$ cat src/rtl/ctrl_sequencer_if.sv
// Opcode intake, decoder and control-word issue bundle for ctrl_sequencer.
interface ctrl_sequencer_if #(
    parameter int unsigned OPC_W = 7,
    parameter int unsigned CW_W  = 26
);
    logic             op_valid;
    logic             op_ready;
    logic [OPC_W-1:0] op_code;
    logic [1:0]       op_rep;
    logic [OPC_W-1:0] dec_op;
    logic [CW_W-1:0]  dec_cw;
    logic             cw_valid;
    logic             cw_ready;
    logic [CW_W-1:0]  cw_data;
    logic             cw_last;

    // Sequencer side
    modport master (
        input  op_valid, op_code, op_rep, dec_cw, cw_ready,
        output op_ready, dec_op, cw_valid, cw_data, cw_last
    );

    // Front end / decoder / datapath side
    modport slave (
        output op_valid, op_code, op_rep, dec_cw, cw_ready,
        input  op_ready, dec_op, cw_valid, cw_data, cw_last
    );
endinterface

$ cat src/rtl/ctrl_sequencer.sv
// Multi-cycle issue controller: accepts an opcode, lets the decoder settle for
// one cycle, then issues the captured control word 1-4 times downstream.
module ctrl_sequencer #(
    parameter int unsigned CNT_W = 16
) (
    input  logic             clk,
    input  logic             rst_n,
    ctrl_sequencer_if.master bus,
    input  logic             flush,
    output logic             busy,
    output logic             err,
    input  logic             err_clr,
    output logic [CNT_W-1:0] issued_cnt
);
    localparam int unsigned MARK_BIT = 23;

    typedef enum logic [1:0] {
        IDLE   = 2'd0,
        DECODE = 2'd1,
        ISSUE  = 2'd2
    } state_t;

    state_t     state;
    logic [1:0] rep_cnt;
    logic       accept;
    logic       beat;
    logic       err_set;

    // Ready while idle or when the final beat is taken; never during flush/reset
    assign bus.op_ready = rst_n & ~flush &
                          ((state == IDLE) |
                           ((state == ISSUE) & bus.cw_last & bus.cw_ready));
    assign accept  = bus.op_valid & bus.op_ready;
    assign beat    = (state == ISSUE) & bus.cw_valid & bus.cw_ready & ~flush;
    assign err_set = (state == DECODE) & ~flush & ~bus.dec_cw[MARK_BIT];

    // Sequencer FSM with registered outputs
    always_ff @(posedge clk or negedge rst_n) begin
        if (!rst_n) begin
            state        <= IDLE;
            rep_cnt      <= 2'd0;
            bus.dec_op   <= '0;
            bus.cw_data  <= '0;
            bus.cw_valid <= 1'b0;
            bus.cw_last  <= 1'b0;
            busy         <= 1'b0;
            issued_cnt   <= '0;
        end else if (flush) begin
            state        <= IDLE;
            rep_cnt      <= 2'd0;
            bus.cw_valid <= 1'b0;
            bus.cw_last  <= 1'b0;
            busy         <= 1'b0;
        end else begin
            case (state)
                IDLE: begin
                    if (accept) begin
                        bus.dec_op <= bus.op_code;
                        rep_cnt    <= bus.op_rep;
                        state      <= DECODE;
                        busy       <= 1'b1;
                    end
                end
                DECODE: begin
                    bus.cw_data <= bus.dec_cw;
                    if (bus.dec_cw[MARK_BIT]) begin
                        state        <= ISSUE;
                        bus.cw_valid <= 1'b1;
                        bus.cw_last  <= (rep_cnt == 2'd0);
                    end else begin
                        state <= IDLE;
                        busy  <= 1'b0;
                    end
                end
                ISSUE: begin
                    if (beat) begin
                        if (rep_cnt != 2'd0) begin
                            rep_cnt     <= rep_cnt - 2'd1;
                            bus.cw_last <= (rep_cnt == 2'd1);
                        end else begin
                            issued_cnt   <= issued_cnt + CNT_W'(1);
                            bus.cw_valid <= 1'b0;
                            bus.cw_last  <= 1'b0;
                            if (accept) begin
                                bus.dec_op <= bus.op_code;
                                rep_cnt    <= bus.op_rep;
                                state      <= DECODE;
                            end else begin
                                state <= IDLE;
                                busy  <= 1'b0;
                            end
                        end
                    end
                end
                default: begin
                    state        <= IDLE;
                    bus.cw_valid <= 1'b0;
                    bus.cw_last  <= 1'b0;
                    busy         <= 1'b0;
                end
            endcase
        end
    end

    // Sticky decoder-marker error; a new error beats a simultaneous clear
    always_ff @(posedge clk or negedge rst_n) begin
        if (!rst_n) begin
            err <= 1'b0;
        end else if (err_set) begin
            err <= 1'b1;
        end else if (err_clr) begin
            err <= 1'b0;
        end
    end
endmodule

$ cat src/flat_wrapper.sv
// flat-port wrapper written by rule: the top's interface ports become plain ports
module ctrl_sequencer_flat 
#(
    parameter int unsigned CNT_W = 16
)
  (clk, rst_n, flush, busy, err, err_clr, issued_cnt, bus_op_valid, bus_op_code, bus_op_rep, bus_dec_cw, bus_cw_ready, bus_op_ready, bus_dec_op, bus_cw_valid, bus_cw_data, bus_cw_last);
  ctrl_sequencer_if bus_i ();
  input  logic clk;
  input  logic rst_n;
  input  logic flush;
  output logic busy;
  output logic err;
  input  logic err_clr;
  output logic [CNT_W-1:0] issued_cnt;
  input wire logic [$bits(bus_i.op_valid)-1:0] bus_op_valid;
  input wire logic [$bits(bus_i.op_code)-1:0] bus_op_code;
  input wire logic [$bits(bus_i.op_rep)-1:0] bus_op_rep;
  input wire logic [$bits(bus_i.dec_cw)-1:0] bus_dec_cw;
  input wire logic [$bits(bus_i.cw_ready)-1:0] bus_cw_ready;
  output wire logic [$bits(bus_i.op_ready)-1:0] bus_op_ready;
  output wire logic [$bits(bus_i.dec_op)-1:0] bus_dec_op;
  output wire logic [$bits(bus_i.cw_valid)-1:0] bus_cw_valid;
  output wire logic [$bits(bus_i.cw_data)-1:0] bus_cw_data;
  output wire logic [$bits(bus_i.cw_last)-1:0] bus_cw_last;
  assign bus_i.op_valid = bus_op_valid;
  assign bus_i.op_code = bus_op_code;
  assign bus_i.op_rep = bus_op_rep;
  assign bus_i.dec_cw = bus_dec_cw;
  assign bus_i.cw_ready = bus_cw_ready;
  assign bus_op_ready = bus_i.op_ready;
  assign bus_dec_op = bus_i.dec_op;
  assign bus_cw_valid = bus_i.cw_valid;
  assign bus_cw_data = bus_i.cw_data;
  assign bus_cw_last = bus_i.cw_last;
  ctrl_sequencer #(.CNT_W(CNT_W)) u_core (.clk(clk), .rst_n(rst_n), .bus(bus_i), .flush(flush), .busy(busy), .err(err), .err_clr(err_clr), .issued_cnt(issued_cnt));
endmodule
$ cat config.mk
export PLATFORM = ihp-sg13g2
export DESIGN_NAME = ctrl_sequencer_flat
export DESIGN_NICKNAME = d
export VERILOG_FILES = /design/src/rtl/ctrl_sequencer_if.sv /design/src/rtl/ctrl_sequencer.sv /design/src/flat_wrapper.sv
export SDC_FILE = /design/constraint.sdc
export NUM_CORES = 1
export LEC_CHECK = 0
export ABC_AREA = 1
export ABC_CLOCK_PERIOD_IN_PS = 1500
export BUFFER_PORTS_ARGS = -buffer_cell sg13g2_buf_2
export CELL_PAD_IN_SITES_DETAIL_PLACEMENT = 0
export CELL_PAD_IN_SITES_GLOBAL_PLACEMENT = 1
export CORE_MARGIN = 22
export CORE_UTILIZATION = 40
export DETAILED_ROUTE_END_ITERATION = 10
export PLACE_DENSITY_LB_ADDON = 0.1
export SLEW_MARGIN = 20
export SYNTH_ARGS = -nofsm -noshare
export SYNTH_HDL_FRONTEND = slang
export SYNTH_SLANG_ARGS = --single-unit
$ cat constraint.sdc
create_clock -name clk -period 1.5 [get_ports clk]
set_clock_uncertainty 0.1 [all_clocks]
set_input_delay 0.3 -clock clk [delete_from_list [all_inputs] [get_ports clk]]
set_output_delay 0.3 -clock clk [all_outputs]
set_load 0.05 [all_outputs]
# Word level (Yosys, flattened, before mapping)
# Cells that the tools add are included.
# W data, S select, Z words.
[word_totals]
out_inout_bits = 54
ff_bits = 57
[classes]
n_bitwise = 14
mux = 35
add_sub_neg = 2
eq_ne = 12
reduce_logical = 14
[ops]
columns = ["cell", "n"]
rows = [
  ["$mux W7", 3],
  ["$mux W2", 9],
  ["$mux W1", 17],
  ["$add A16 B1 Y16 const B", 1],
  ["$pmux W7 S2", 1],
  ["$ne A3 B3 Y1 const B", 4],
  ["$reduce_and A4 Y1", 3],
  ["$and A1 B1 Y1", 10],
  ["$pmux W1 S3", 3],
  ["$ne A3 B2 Y1 const B", 2],
  ["$pmux W2 S3", 1],
  ["$reduce_and A3 Y1", 2],
  ["$reduce_bool A2 Y1", 3],
  ["$reduce_and A5 Y1", 1],
  ["$eq A2 B1 Y1 const B", 2],
  ["$logic_not A2 Y1", 2],
  ["$ne A2 B2 Y1 const B", 2],
  ["$pmux W2 S2", 1],
  ["$reduce_and A2 Y1", 2],
  ["$not A1 Y1", 3],
  ["$reduce_bool A3 Y1", 1],
  ["$eq A2 B2 Y1 const B", 1],
  ["$ne A2 B1 Y1 const B", 1],
  ["$sub A2 B1 Y2 const B", 1],
  ["$or A1 B1 Y1", 1],
]

# Depth between registers and ports, before layout
# Gate-level depths: netlist of run 1.
[logic_depth]
ltp_word = 11
depth_mapped = 10

# Worst setup path after synthesis of run 1
# Ideal clock, no wire load.
[synth_path]
path_kind = "reg2reg"
startpoint = "register u_core.bus.cw_last (netlist name)"
endpoint = "register u_core.rep_cnt[0]"
slack_ns = 0.017
path_stages_with_launch = 9
setup_time_ns = 0.130
arrival_time_ns = 1.253
period_less_slack_ns = 1.483
path_cell_list = "dfrbpq_1 > a21oi_1 > nor3_2 > nand2_2 > o21ai_1 > nand2_1 > o21ai_1 > nand2_1 > o21ai_1"
[synth_between]
elab_chain_len = 10
[synth_rtl]
columns = ["element", "line", "rtl"]
rows = [
  ["$and A1 B1 Y1 * (2 in a row)", "ctrl_sequencer.sv:32", "((state == ISSUE) & bus.cw_last & bus.cw_ready));"],
  ["$or A1 B1 Y1 *", "ctrl_sequencer.sv:31", "((state == IDLE) |"],
  ["$and A1 B1 Y1 *", "ctrl_sequencer.sv:30", "assign bus.op_ready = rst_n & ~flush &"],
  ["named net bus_op_ready", "flat_wrapper.sv:20", "output wire logic [$bits(bus_i.op_ready)-1:0] bus_op_ready;"],
  ["$and A1 B1 Y1 *", "ctrl_sequencer.sv:33", "assign accept = bus.op_valid & bus.op_ready;"],
  ["$mux W2 *", "n/a", ""],
  ["$mux W2 (2 in a row)", "n/a", ""],
  ["$pmux W2 S2 *", "n/a", ""],
  ["$mux W2 *", "n/a", ""],
  ["to (signal assigned)", "ctrl_sequencer.sv:59", "rep_cnt <= bus.op_rep;"],
  ["to (signal assigned)", "ctrl_sequencer.sv:78", "rep_cnt <= rep_cnt - 2'd1;"],
  ["to (signal assigned)", "ctrl_sequencer.sv:86", "rep_cnt <= bus.op_rep;"],
  ["to (decl)", "ctrl_sequencer.sv:24", "logic [1:0] rep_cnt;"],
]
# Mark *: on every way through the listed nets, which the timed path passes. The rest lies on a longest branch. The select of a mux whose other input is x is not followed.
# A chain may end at the register's enable or synchronous reset.

# Worst setup path after layout of run 1
[layout_path]
startpoint = "register u_core.state[1]"
endpoint = "output bus_op_ready"
[layout_between]
elab_chain_len = 5
[layout_rtl]
columns = ["element", "line", "rtl"]
rows = [
  ["from (decl)", "ctrl_sequencer.sv:23", "state_t state;"],
  ["from (signal assigned)", "ctrl_sequencer.sv:40", "state <= IDLE;"],
  ["from (signal assigned)", "ctrl_sequencer.sv:49", "state <= IDLE;"],
  ["from (signal assigned)", "ctrl_sequencer.sv:60", "state <= DECODE;"],
  ["$eq A2 B2 Y1", "ctrl_sequencer.sv:32", ""],
  ["$and A1 B1 Y1 (2 in a row)", "ctrl_sequencer.sv:32", ""],
  ["$or A1 B1 Y1 *", "ctrl_sequencer.sv:31", ""],
  ["$and A1 B1 Y1 *", "ctrl_sequencer.sv:30", ""],
  ["to (decl)", "flat_wrapper.sv:20", ""],
]
# Every way passes the cells marked *; elsewhere a longest branch is shown, timed or not.

==> flow_summary_export.csv, run 1 <==
group,metric,value,unit
outcome,status,"finished, violations left",
outcome,failed_checks,"fanout limit",
critical_path,cp.arrival,0.98,ns
drt,wl_metal2,4.74,mm
logic_synthesis,synth_nets,250,
final_layout,drive_gt1_frac,0.386,
clock_tree,cts_made_buffers,17,
place,dp.cells,315,
final_layout,area_growth,30.0,%
power,p_leak,344,nW
logic_synthesis,yosys-top-cells-count,"dfrbpq_1 (57), mux2_1 (33), inv_1 (20), nand2_1 (17), o21ai_1 (14)",
logic_synthesis,synth_seq_cells,57,
grt,gr-total-overflow,0,
critical_path,worstSetupStartpointType,"flop",
sta,slew_viol_final,0,
final_layout,final_cells,339,
clock_tree,clock_sinks,57,
logic_synthesis,yosysWarnings,1,
place,hpwl,7.27,mm
logic_synthesis,synth_comb_area_leader,"multiplexers",
power,p_per_area,778,nW/um2
sta,period_needed,1.38,ns
clock_tree,cts_resized,0,
drt,drtIter0Drc,89,
critical_path,reg2reg_from,"u_core.issued_cnt[0]$_DFFE_PN0P_",
logic_synthesis,synth_top_cell_area_share,0.621,
sta,slew_headroom,0.908,
die,row_count,27,
min_path,hold_path.class,"primary input to flop",
die,taps,0,
min_path,hp-start,"err_clr",
grt,grt_pass1_wl,13.3,mm
logic_synthesis,synth_compound_area_frac,0.0416,
clock_tree,cts-root-buf,"buf_4",
grt,grt_pass1_vias,1957,
clock_tree,clk_pin_slew,0.03,ns
clock_tree,htreeDepth,4,
die,fp.dieW,150,um
critical_path,path_class,"flop to output port",
logic_synthesis,synth_xor_area_frac,0.0420,
sta,tns,0,ns
drt,routed_via_density,5.24,
sta,fmax,726,MHz
clock_tree,clock_latency,0.32,ns
drt,wl_per_cell,26.2,um
final_layout,layout.nets,375,
drt,metal3_wirelength,4.01,mm
critical_path,end_kind,"output port",
logic_synthesis,synth_flop_cell,"dfrbpq_1",
logic_synthesis,syn_area,4490,um2
sta,rsz0062_at_grt,"no",
logic_synthesis,synthTopCellsByArea,"dfrbpq_1 (62%), mux2_1 (13%), xnor2_1 (3.9%), o21ai_1 (2.8%), nand2_1 (2.7%)",
final_layout,antenna_cells,0,
drt,via_count,1776,
logic_synthesis,ys_types,24,
job,max_cap_violations,0,
sta,hold_viol_final,0,
logic_synthesis,synth.area.mux_share,0.133,
logic_synthesis,synth-simple-area-share,0.115,
place,io_buffers,94,
logic_synthesis,synth.most_common_cell,"dfrbpq_1",
drt,antenna_left,0,
die,ios,95,
grt,grt_max_degree,17,
place,place.gp.congestion,0.548,
logic_synthesis,synthCells,209,
sta,worst_pin_slew,0.231,ns
drt,metal4_length,135,um
sta,min_period_over_period,0.919,
clock_tree,cts_hold_buf,0,
drt,drc,0,
clock_tree,cts_setup_buffers,0,
clock_tree,cts_tree,"built",
sta,fanout_violations,1,
logic_synthesis,ys_seq_area_frac,0.621,
drt,drt-total-wl,8.89,mm
drt,dr.pass1.iters,4,
die,core_region_area,10800,um2
grt,antenna_found_initial,0,
power,vdd_drop_max,7.87,mV
grt,globalRouteTotalUtil,0.0569,
critical_path,startpoint,"u_core.state[1]$_DFFE_PN0P_",
die,dieArea,22500,um2
die,initial_core_util,0.417,
critical_path,crit_fanout,7,
clock_tree,cts.path.max_buffers,2,
critical_path,cp.required,1.10,ns
logic_synthesis,yosysTopAreaCell,"dfrbpq_1",
sta,setup_viol,0,
logic_synthesis,synth.avg_cell_area,21.5,um2
die,fp.dieH,150,um
cell families (layout without fill, tap and decap cells):
kind of cell / count (synthesis) / in the layout
DFF: 57 / 57
and+or+nand+nor: 57 / 57
muxes: 33 / 33
buffers and inverters: 29 / 159
AOI/OAI and AO/OA: 20 / 20
xor gates and xnor gates: 13 / 13
worst max-delay path: stages (launching register included):
cell and delay [ns]:
dfrbpq_1 0.18, inv_1 0.12, a21oi_1 0.07, nor3_2 0.10, buf_2 0.18
final timing paths:
path | end | slack [ns] | depth (start not counted)
hold reg to reg | u_core.issued_cnt[15]$_DFFE_PN0P_ | 0.18 | 1
setup / recovery | bus_op_ready | 0.12 | 4
setup reg to reg | u_core.issued_cnt[15]$_DFFE_PN0P_ | 0.15 | 8
hold / removal | u_core.err$_DFFE_PN0P_ | 0.02 | 2
min in group asynchronous | u_core.bus.dec_op[1]$_DFFE_PN0P_ | 0.27 | 2
max in group asynchronous | u_core.bus.cw_data[11]$_DFFE_PN0P_ | 0.49 | 4
flip-flops by register name, summed over array words and instances, names as in the netlist:
signal               flops
u_core.state             2
u_core.rep_cnt           2
u_core.bus.dec_op        7
u_core.bus.cw_last       1
u_core.err               1
u_core.bus.cw_data      26
u_core.issued_cnt       16
u_core.busy              1
u_core.bus.cw_valid      1
area by class of cell:
| class | count | area [um2] |
|---|---|---|
| Fill cell | 606 | 4930 |
| Sequential cell | 57 | 2790 |
| Multi-Input combinational cell | 123 | 1490 |
| Timing Repair Buffer | 111 | 983 |
| Clock buffer | 17 | 392 |
| Inverter | 24 | 145 |
| Clock inverter | 7 | 38.1 |
per-stage QoR:
step / hold WS, ns / util / area (um2) / total power (W) / worst slack (ns)
3_5_place_dp: 0.174 / 0.502 / 5410 / 0.00333 / 0.119
4_1_cts: 0.0173 / 0.542 / 5840 / 0.00460 / 0.101
2_1_floorplan: 0.214 / - / 4490 / 0.00302 / 0.0172
5_1_grt: 0.0106 / 0.542 / 5840 / 0.00471 / 0.0197
6_report: 0.0224 / 0.542 / 5840 / 0.00455 / 0.122
3_3_place_gp: 0.173 / 0.502 / 5410 / 0.00333 / 0.112
placed cells by master (no fill, tap or decap), types with 3 or more instances in the layout:
cell      instances
a21oi_1           5
buf_1            13
buf_2            98
buf_8            16
dfrbpq_1         57
inv_1            27
mux2_1           33
nand2_1          17
nand2_2           5
nand3_1          10
nor2_1            8
nor2_2            3
nor2b_1           5
nor3_2            4
o21ai_1          14
xnor2_1          12
power by group:
group	total, W	switching, W	internal [W]
Clock	0.00125	0.000438	0.000815
Sequential	0.00244	0.0000780	0.00237
Combinational	0.000852	0.000567	0.000285
per-layer routing:
metal | global-route usage | vias up | share of wire
Metal1 | - | 996 | -
Metal2 | 0.142 | 765 | 0.53
Metal3 | 0.0917 | 15 | 0.45
Metal4 | 0 | 0 | 0.015
Metal5 | 0 | - | 0
(Power assumes the default switching activity.)
==> inputs of run 2 (changes only) <==
Settings changed: ABC_CLOCK_PERIOD_IN_PS 1500 to 1600, CORE_ASPECT_RATIO set to 1.5.
Clock period 1.5 ns to 1.6 ns, I/O delays scaled along.
==> flow_summary_export.csv, run 2 (same netlist as run 1, synthesis figures left out) <==
group,metric,value,unit
power,vdd_drop_max,29.2,mV
final_layout,fill_cells,612,
sta,rsz0062_at_grt,"no",
power,p_comb_frac,0.187,
sta,worst_pin_slew,0.230,ns
final_layout,layout.nets,373,
sta,period_needed,1.40,ns
critical_path,cp.arrival,0.98,ns
min_path,hp-start,"err_clr",
critical_path,rrSetupSlack,0.25,ns
critical_path,path_class,"flop to output port",
drt,wl_metal2,4.83,mm
power,intPower,0.00325,W
power,p_leak,371,nW
grt,gr-total-overflow,0,
critical_path,reg2reg_from,"u_core.issued_cnt[0]$_DFFE_PN0P_",
final_layout,mostFrequentLayoutCells,"buf_2 (95), dfrbpq_1 (57), mux2_1 (33)",
clock_tree,cts-root-buf,"buf_4",
sta,fanout_violations,1,
drt,routed_via_density,5.26,
power,seqPwrFrac,0.538,
critical_path,worstSetupStartpointType,"flop",
final_layout,area_growth,29.6,%
die,dieArea,22700,um2
die,initial_core_util,0.405,
clock_tree,clock_latency,0.32,ns
drt,dr.pass1.iters,4,
grt,grt_max_degree,17,
drt,drtIter0Drc,87,
final_layout,seqCellArea,2790,um2
critical_path,cp.required,1.18,ns
final_layout,final_util,0.525,
final_layout,regMostFlops,"u_core.bus.cw_data",
job,max_cap_violations,0,
final_layout,final_common_cell,"buf_2",
die,fp.dieH,174,um
final_layout,antenna_cells,0,
outcome,failed_checks,"fanout limit",
place,dp.cells,313,
grt,globalRouteTotalUtil,0.0569,
clock_tree,cts_tree,"built",
sta,setup_viol,0,
sta,slew_viol_final,0,
min_path,hold_path.class,"primary input to flop",
clock_tree,cts_setup_buffers,0,
final_layout,reg_top3,"u_core.bus.cw_data: 26 flops, u_core.issued_cnt: 16 flops, u_core.bus.dec_op: 7 flops",
die,fp.dieW,131,um
drt,drt-total-wl,8.94,mm
place,place.gp.congestion,0.545,
grt,grt_util_metal4,0,
die,ios,95,
power,switching_power,0.00101,W
sta,slew_headroom,0.908,
outcome,status,"finished, violations left",
die,row_count,34,
grt,grt_use_metal3,0.0905,
power,finalPower,0.00426,W
place,io_buffers,94,
critical_path,crit_fanout,7,
drt,via_count,1773,
sta,tns,0,ns
final_layout,drive_gt1_frac,0.380,
final_layout,largest_register_ffs,26,
sta,timing.hold.ws,0.0357,ns
die,core_region_area,11100,um2
clock_tree,clk_pin_slew,0.03,ns
clock_tree,htreeDepth,4,
sta,hold_viol_final,0,
drt,metal4_length,140,um
clock_tree,cts_hold_buf,0,
drt,metal3_wirelength,3.97,mm
grt,grt_pass1_vias,1937,
drt,drc,0,
sta,min_period_over_period,0.876,
sta,fmax,714,MHz
drt,wl_per_cell,26.5,um
critical_path,reg2reg_depth,8,
critical_path,timing.rr.end,"u_core.issued_cnt[15]$_DFFE_PN0P_",
clock_tree,cts.path.max_buffers,2,
power,p_per_area,732,nW/um2
drt,antenna_left,0,
power,p_clk_frac,0.275,
grt,antenna_found_initial,0,
final_layout,multi_input_area,1490,um2
min_path,hold_end,"u_core.err$_DFFE_PN0P_",
clock_tree,clock_sinks,57,
final_layout,final_cells,337,
grt,top_usage_layer,"Metal2",
power,switching_share,0.237,
min_path,holdPathStages,2,
place,hpwl,7.34,mm
grt,grt_pass1_wl,13.6,mm
die,taps,0,
clock_tree,cts_made_buffers,17,
clock_tree,cts_resized,0,
grt,use_metal2,0.143,
critical_path,end_kind,"output port",
-- run 2: cell types whose count changed in the layout (fill, tap and decap cells not counted) --
cell | previous run | this run
buf_1 | 13 | 14
buf_2 | 98 | 95
-- run 2: power groups by stage --
stage | Combinational [W] | Clock [W] | Sequential, W
finish | 0.000796 | 0.00117 | 0.00229
global route | 0.000837 | 0.00127 | 0.00231
CTS | 0.000810 | 0.00121 | 0.00230
detailed placement | 0.000810 | 0 | 0.00231
global placement | 0.000806 | 0 | 0.00231
floorplan | 0.000152 | 0 | 0.00268
-- run 2: routing by layer --
metal / share of wire / vias up
Metal5: 0 / -
Metal4: 0.016 / 0
Metal3: 0.44 / 22
Metal2: 0.54 / 760
Metal1: - / 991
-- run 2: critical path, stage by stage, from the launching register on --
cell,delay [ns]
dfrbpq_1,0.18
inv_1,0.13
a21oi_1,0.07
nor3_2,0.10
buf_2,0.18
-- run 2: worst max-delay path by stage --
stage | start | to | slack, ns | depth (start not counted)
global placement | flush | u_core.issued_cnt[8]$_DFFE_PN0P_ | 0.15 | 10
finish | u_core.state[1]$_DFFE_PN0P_ | bus_op_ready | 0.20 | 4
detailed placement | flush | u_core.issued_cnt[8]$_DFFE_PN0P_ | 0.1 | 10
floorplan | u_core.bus.cw_last$_DFFE_PN0P_ | u_core.rep_cnt[0]$_DFFE_PN0P_ | 0.12 | 8
CTS | u_core.state[1]$_DFFE_PN0P_ | bus_op_ready | 0.17 | 4
global route | u_core.issued_cnt[2]$_DFFE_PN0P_ | u_core.issued_cnt[15]$_DFFE_PN0P_ | 0.08 | 8
-- run 2: area by class of cell --
class,count,area share
Clock buffer,17,0.0673
Clock inverter,7,0.00654
Inverter,24,0.0249
Multi-Input combinational cell,123,0.256
Sequential cell,57,0.479
Timing Repair Buffer,109,0.165
-- run 2: through the flow --
| step | cell area, um2 | setup slack, ns |
|---|---|---|
| after global placement | 5390 | 0.151 |
| after floorplan | 4490 | 0.117 |
| after detailed placement | 5390 | 0.0950 |
| after global routing | 5820 | 0.0799 |
| after CTS | 5820 | 0.175 |
| final | 5820 | 0.199 |
==> inputs of run 3 (changes only) <==
Settings changed: CELL_PAD_IN_SITES_DETAIL_PLACEMENT 0 to 2, CELL_PAD_IN_SITES_GLOBAL_PLACEMENT 1 to 2, CORE_UTILIZATION 40 to 36.
==> flow_summary_export.csv, run 3 (same netlist as run 1, synthesis figures left out) <==
group,metric,value,unit
outcome,status,"finished, violations left",
outcome,failed_checks,"fanout limit",
sta,worst_pin_slew,0.250,ns
final_layout,largest_register_ffs,26,
power,p_leak,432,nW
critical_path,startpoint,"u_core.state[1]$_DFFE_PN0P_",
final_layout,mostFrequentLayoutCells,"buf_2 (96), dfrbpq_1 (57), mux2_1 (33)",
clock_tree,cts_tree,"built",
drt,metal3_wirelength,3.98,mm
drt,routed_via_density,5.34,
power,p_comb_frac,0.188,
drt,drt-total-wl,10.4,mm
die,core_region_area,12300,um2
drt,metal4_length,2,um
drt,drc,0,
clock_tree,cts_setup_buffers,0,
critical_path,crit_fanout,7,
critical_path,rrSetupSlack,0.23,ns
final_layout,seqCellArea,2790,um2
final_layout,drive_gt1_frac,0.381,
power,vdd_drop_max,4.80,mV
critical_path,cp.arrival,1.05,ns
final_layout,reg_top3,"u_core.bus.cw_data: 26 flops, u_core.issued_cnt: 16 flops, u_core.bus.dec_op: 7 flops",
critical_path,end_kind,"output port",
critical_path,reg2reg_depth,8,
final_layout,fill_cells,798,
grt,grt_pass1_vias,2133,
die,initial_core_util,0.364,
min_path,hold_path.class,"primary input to flop",
grt,antenna_found_initial,0,
die,dieArea,24500,um2
sta,setup_viol,0,
sta,hold_viol_final,0,
power,p_per_area,736,nW/um2
drt,wl_per_cell,30.6,um
sta,fanout_violations,1,
drt,dr.pass1.iters,3,
clock_tree,htreeDepth,4,
grt,grt_pass1_wl,15.8,mm
drt,wl_metal2,6.41,mm
clock_tree,clock_latency,0.33,ns
critical_path,worstSetupStartpointType,"flop",
place,place_area,5410,um2
critical_path,cp-endpoint,"bus_op_ready",
place,hpwl,8.28,mm
die,fp.dieW,135,um
critical_path,reg2reg_from,"u_core.issued_cnt[1]$_DFFE_PN0P_",
final_layout,final_common_cell,"buf_2",
job,max_cap_violations,0,
die,fp.dieH,181,um
sta,slew_viol_final,0,
sta,timing.hold.ws,0.0340,ns
drt,drtIter0Drc,61,
critical_path,cp.required,1.18,ns
sta,fmax,681,MHz
die,row_count,36,
place,io_buffers,94,
final_layout,antenna_cells,0,
clock_tree,cts_made_buffers,17,
die,taps,0,
power,p_clk_frac,0.278,
clock_tree,clk_pin_slew,0.03,ns
sta,period_needed,1.47,ns
drt,antenna_left,0,
sta,slew_headroom,0.900,
final_layout,final_area,5840,um2
critical_path,timing.rr.end,"u_core.issued_cnt[15]$_DFFE_PN0P_",
sta,min_period_over_period,0.918,
drt,via_count,1811,
sta,rsz0062_at_grt,"no",
power,switching_share,0.244,
final_layout,multi_input_area,1490,um2
clock_tree,cts.path.max_buffers,2,
critical_path,path_class,"flop to output port",
clock_tree,clock_sinks,57,
power,switching_power,0.00105,W
clock_tree,cts_resized,0,
final_layout,layout.nets,375,
clock_tree,cts_hold_buf,0,
power,intPower,0.00325,W
die,ios,95,
grt,grt_max_degree,17,
sta,tns,0,ns
grt,globalRouteTotalUtil,0.0621,
power,seqPwrFrac,0.534,
place,place.gp.congestion,0.537,
clock_tree,cts-root-buf,"buf_4",
grt,gr-total-overflow,0,
final_layout,regMostFlops,"u_core.bus.cw_data",
final_layout,area_growth,30.0,%
run 3: cell count changes in the layout (fill, tap and decap cells not counted):
cell   delta
buf_1     +1
buf_2     +1
run 3: power by group through the flow:
| stage | clock (W) | combinational, W | sequential (W) |
|---|---|---|---|
| floorplan | 0 | 0.000152 | 0.00268 |
| global placement | 0 | 0.000815 | 0.00231 |
| detailed placement | 0 | 0.000822 | 0.00231 |
| CTS | 0.00122 | 0.000825 | 0.00230 |
| global route | 0.00129 | 0.000853 | 0.00231 |
| finish | 0.00119 | 0.000808 | 0.00229 |
run 3: how the worst min path moves through the flow:
stage / start / slack (ns) / depth (start not counted) / end
detailed placement: u_core.issued_cnt[15]$_DFFE_PN0P_ / 0.18 / 1 / u_core.issued_cnt[15]$_DFFE_PN0P_
CTS: err_clr / 0.02 / 2 / u_core.err$_DFFE_PN0P_
finish: err_clr / 0.03 / 2 / u_core.err$_DFFE_PN0P_
global route: err_clr / 0.01 / 2 / u_core.err$_DFFE_PN0P_
floorplan: u_core.rep_cnt[1]$_DFFE_PN0P_ / 0.21 / 2 / u_core.rep_cnt[1]$_DFFE_PN0P_
global placement: u_core.issued_cnt[15]$_DFFE_PN0P_ / 0.17 / 1 / u_core.issued_cnt[15]$_DFFE_PN0P_
run 3: area by class of cell:
class	instances	share of cell area
Clock inverter	7	0.00652
Timing Repair Buffer	111	0.168
Sequential cell	57	0.478
Clock buffer	17	0.0671
Inverter	24	0.0249
Multi-Input combinational cell	123	0.256
run 3: through the flow:
stage,util,power [W],instances,setup slack [ns]
6_report,0.473,0.00430,339,0.130
5_1_grt,0.473,0.00446,339,0.0414
4_1_cts,0.473,0.00434,339,0.119
3_5_place_dp,0.438,0.00314,315,0.0850
3_3_place_gp,0.438,0.00312,315,0.157
2_1_floorplan,-,0.00283,209,0.117
run 3: worst max-delay path: stages, from the launching register on:
cell	delay [ns]
dfrbpq_1	0.19
inv_1	0.16
a21oi_1	0.08
nor3_2	0.11
buf_2	0.18
run 3: per-layer routing:
metal | up-vias | share of wire | global-route usage
Metal5 | - | 0 | 0
Metal4 | 0 | 0.00019 | 0
Metal3 | 2 | 0.38 | 0.0858
Metal2 | 813 | 0.62 | 0.172
Metal1 | 996 | - | -
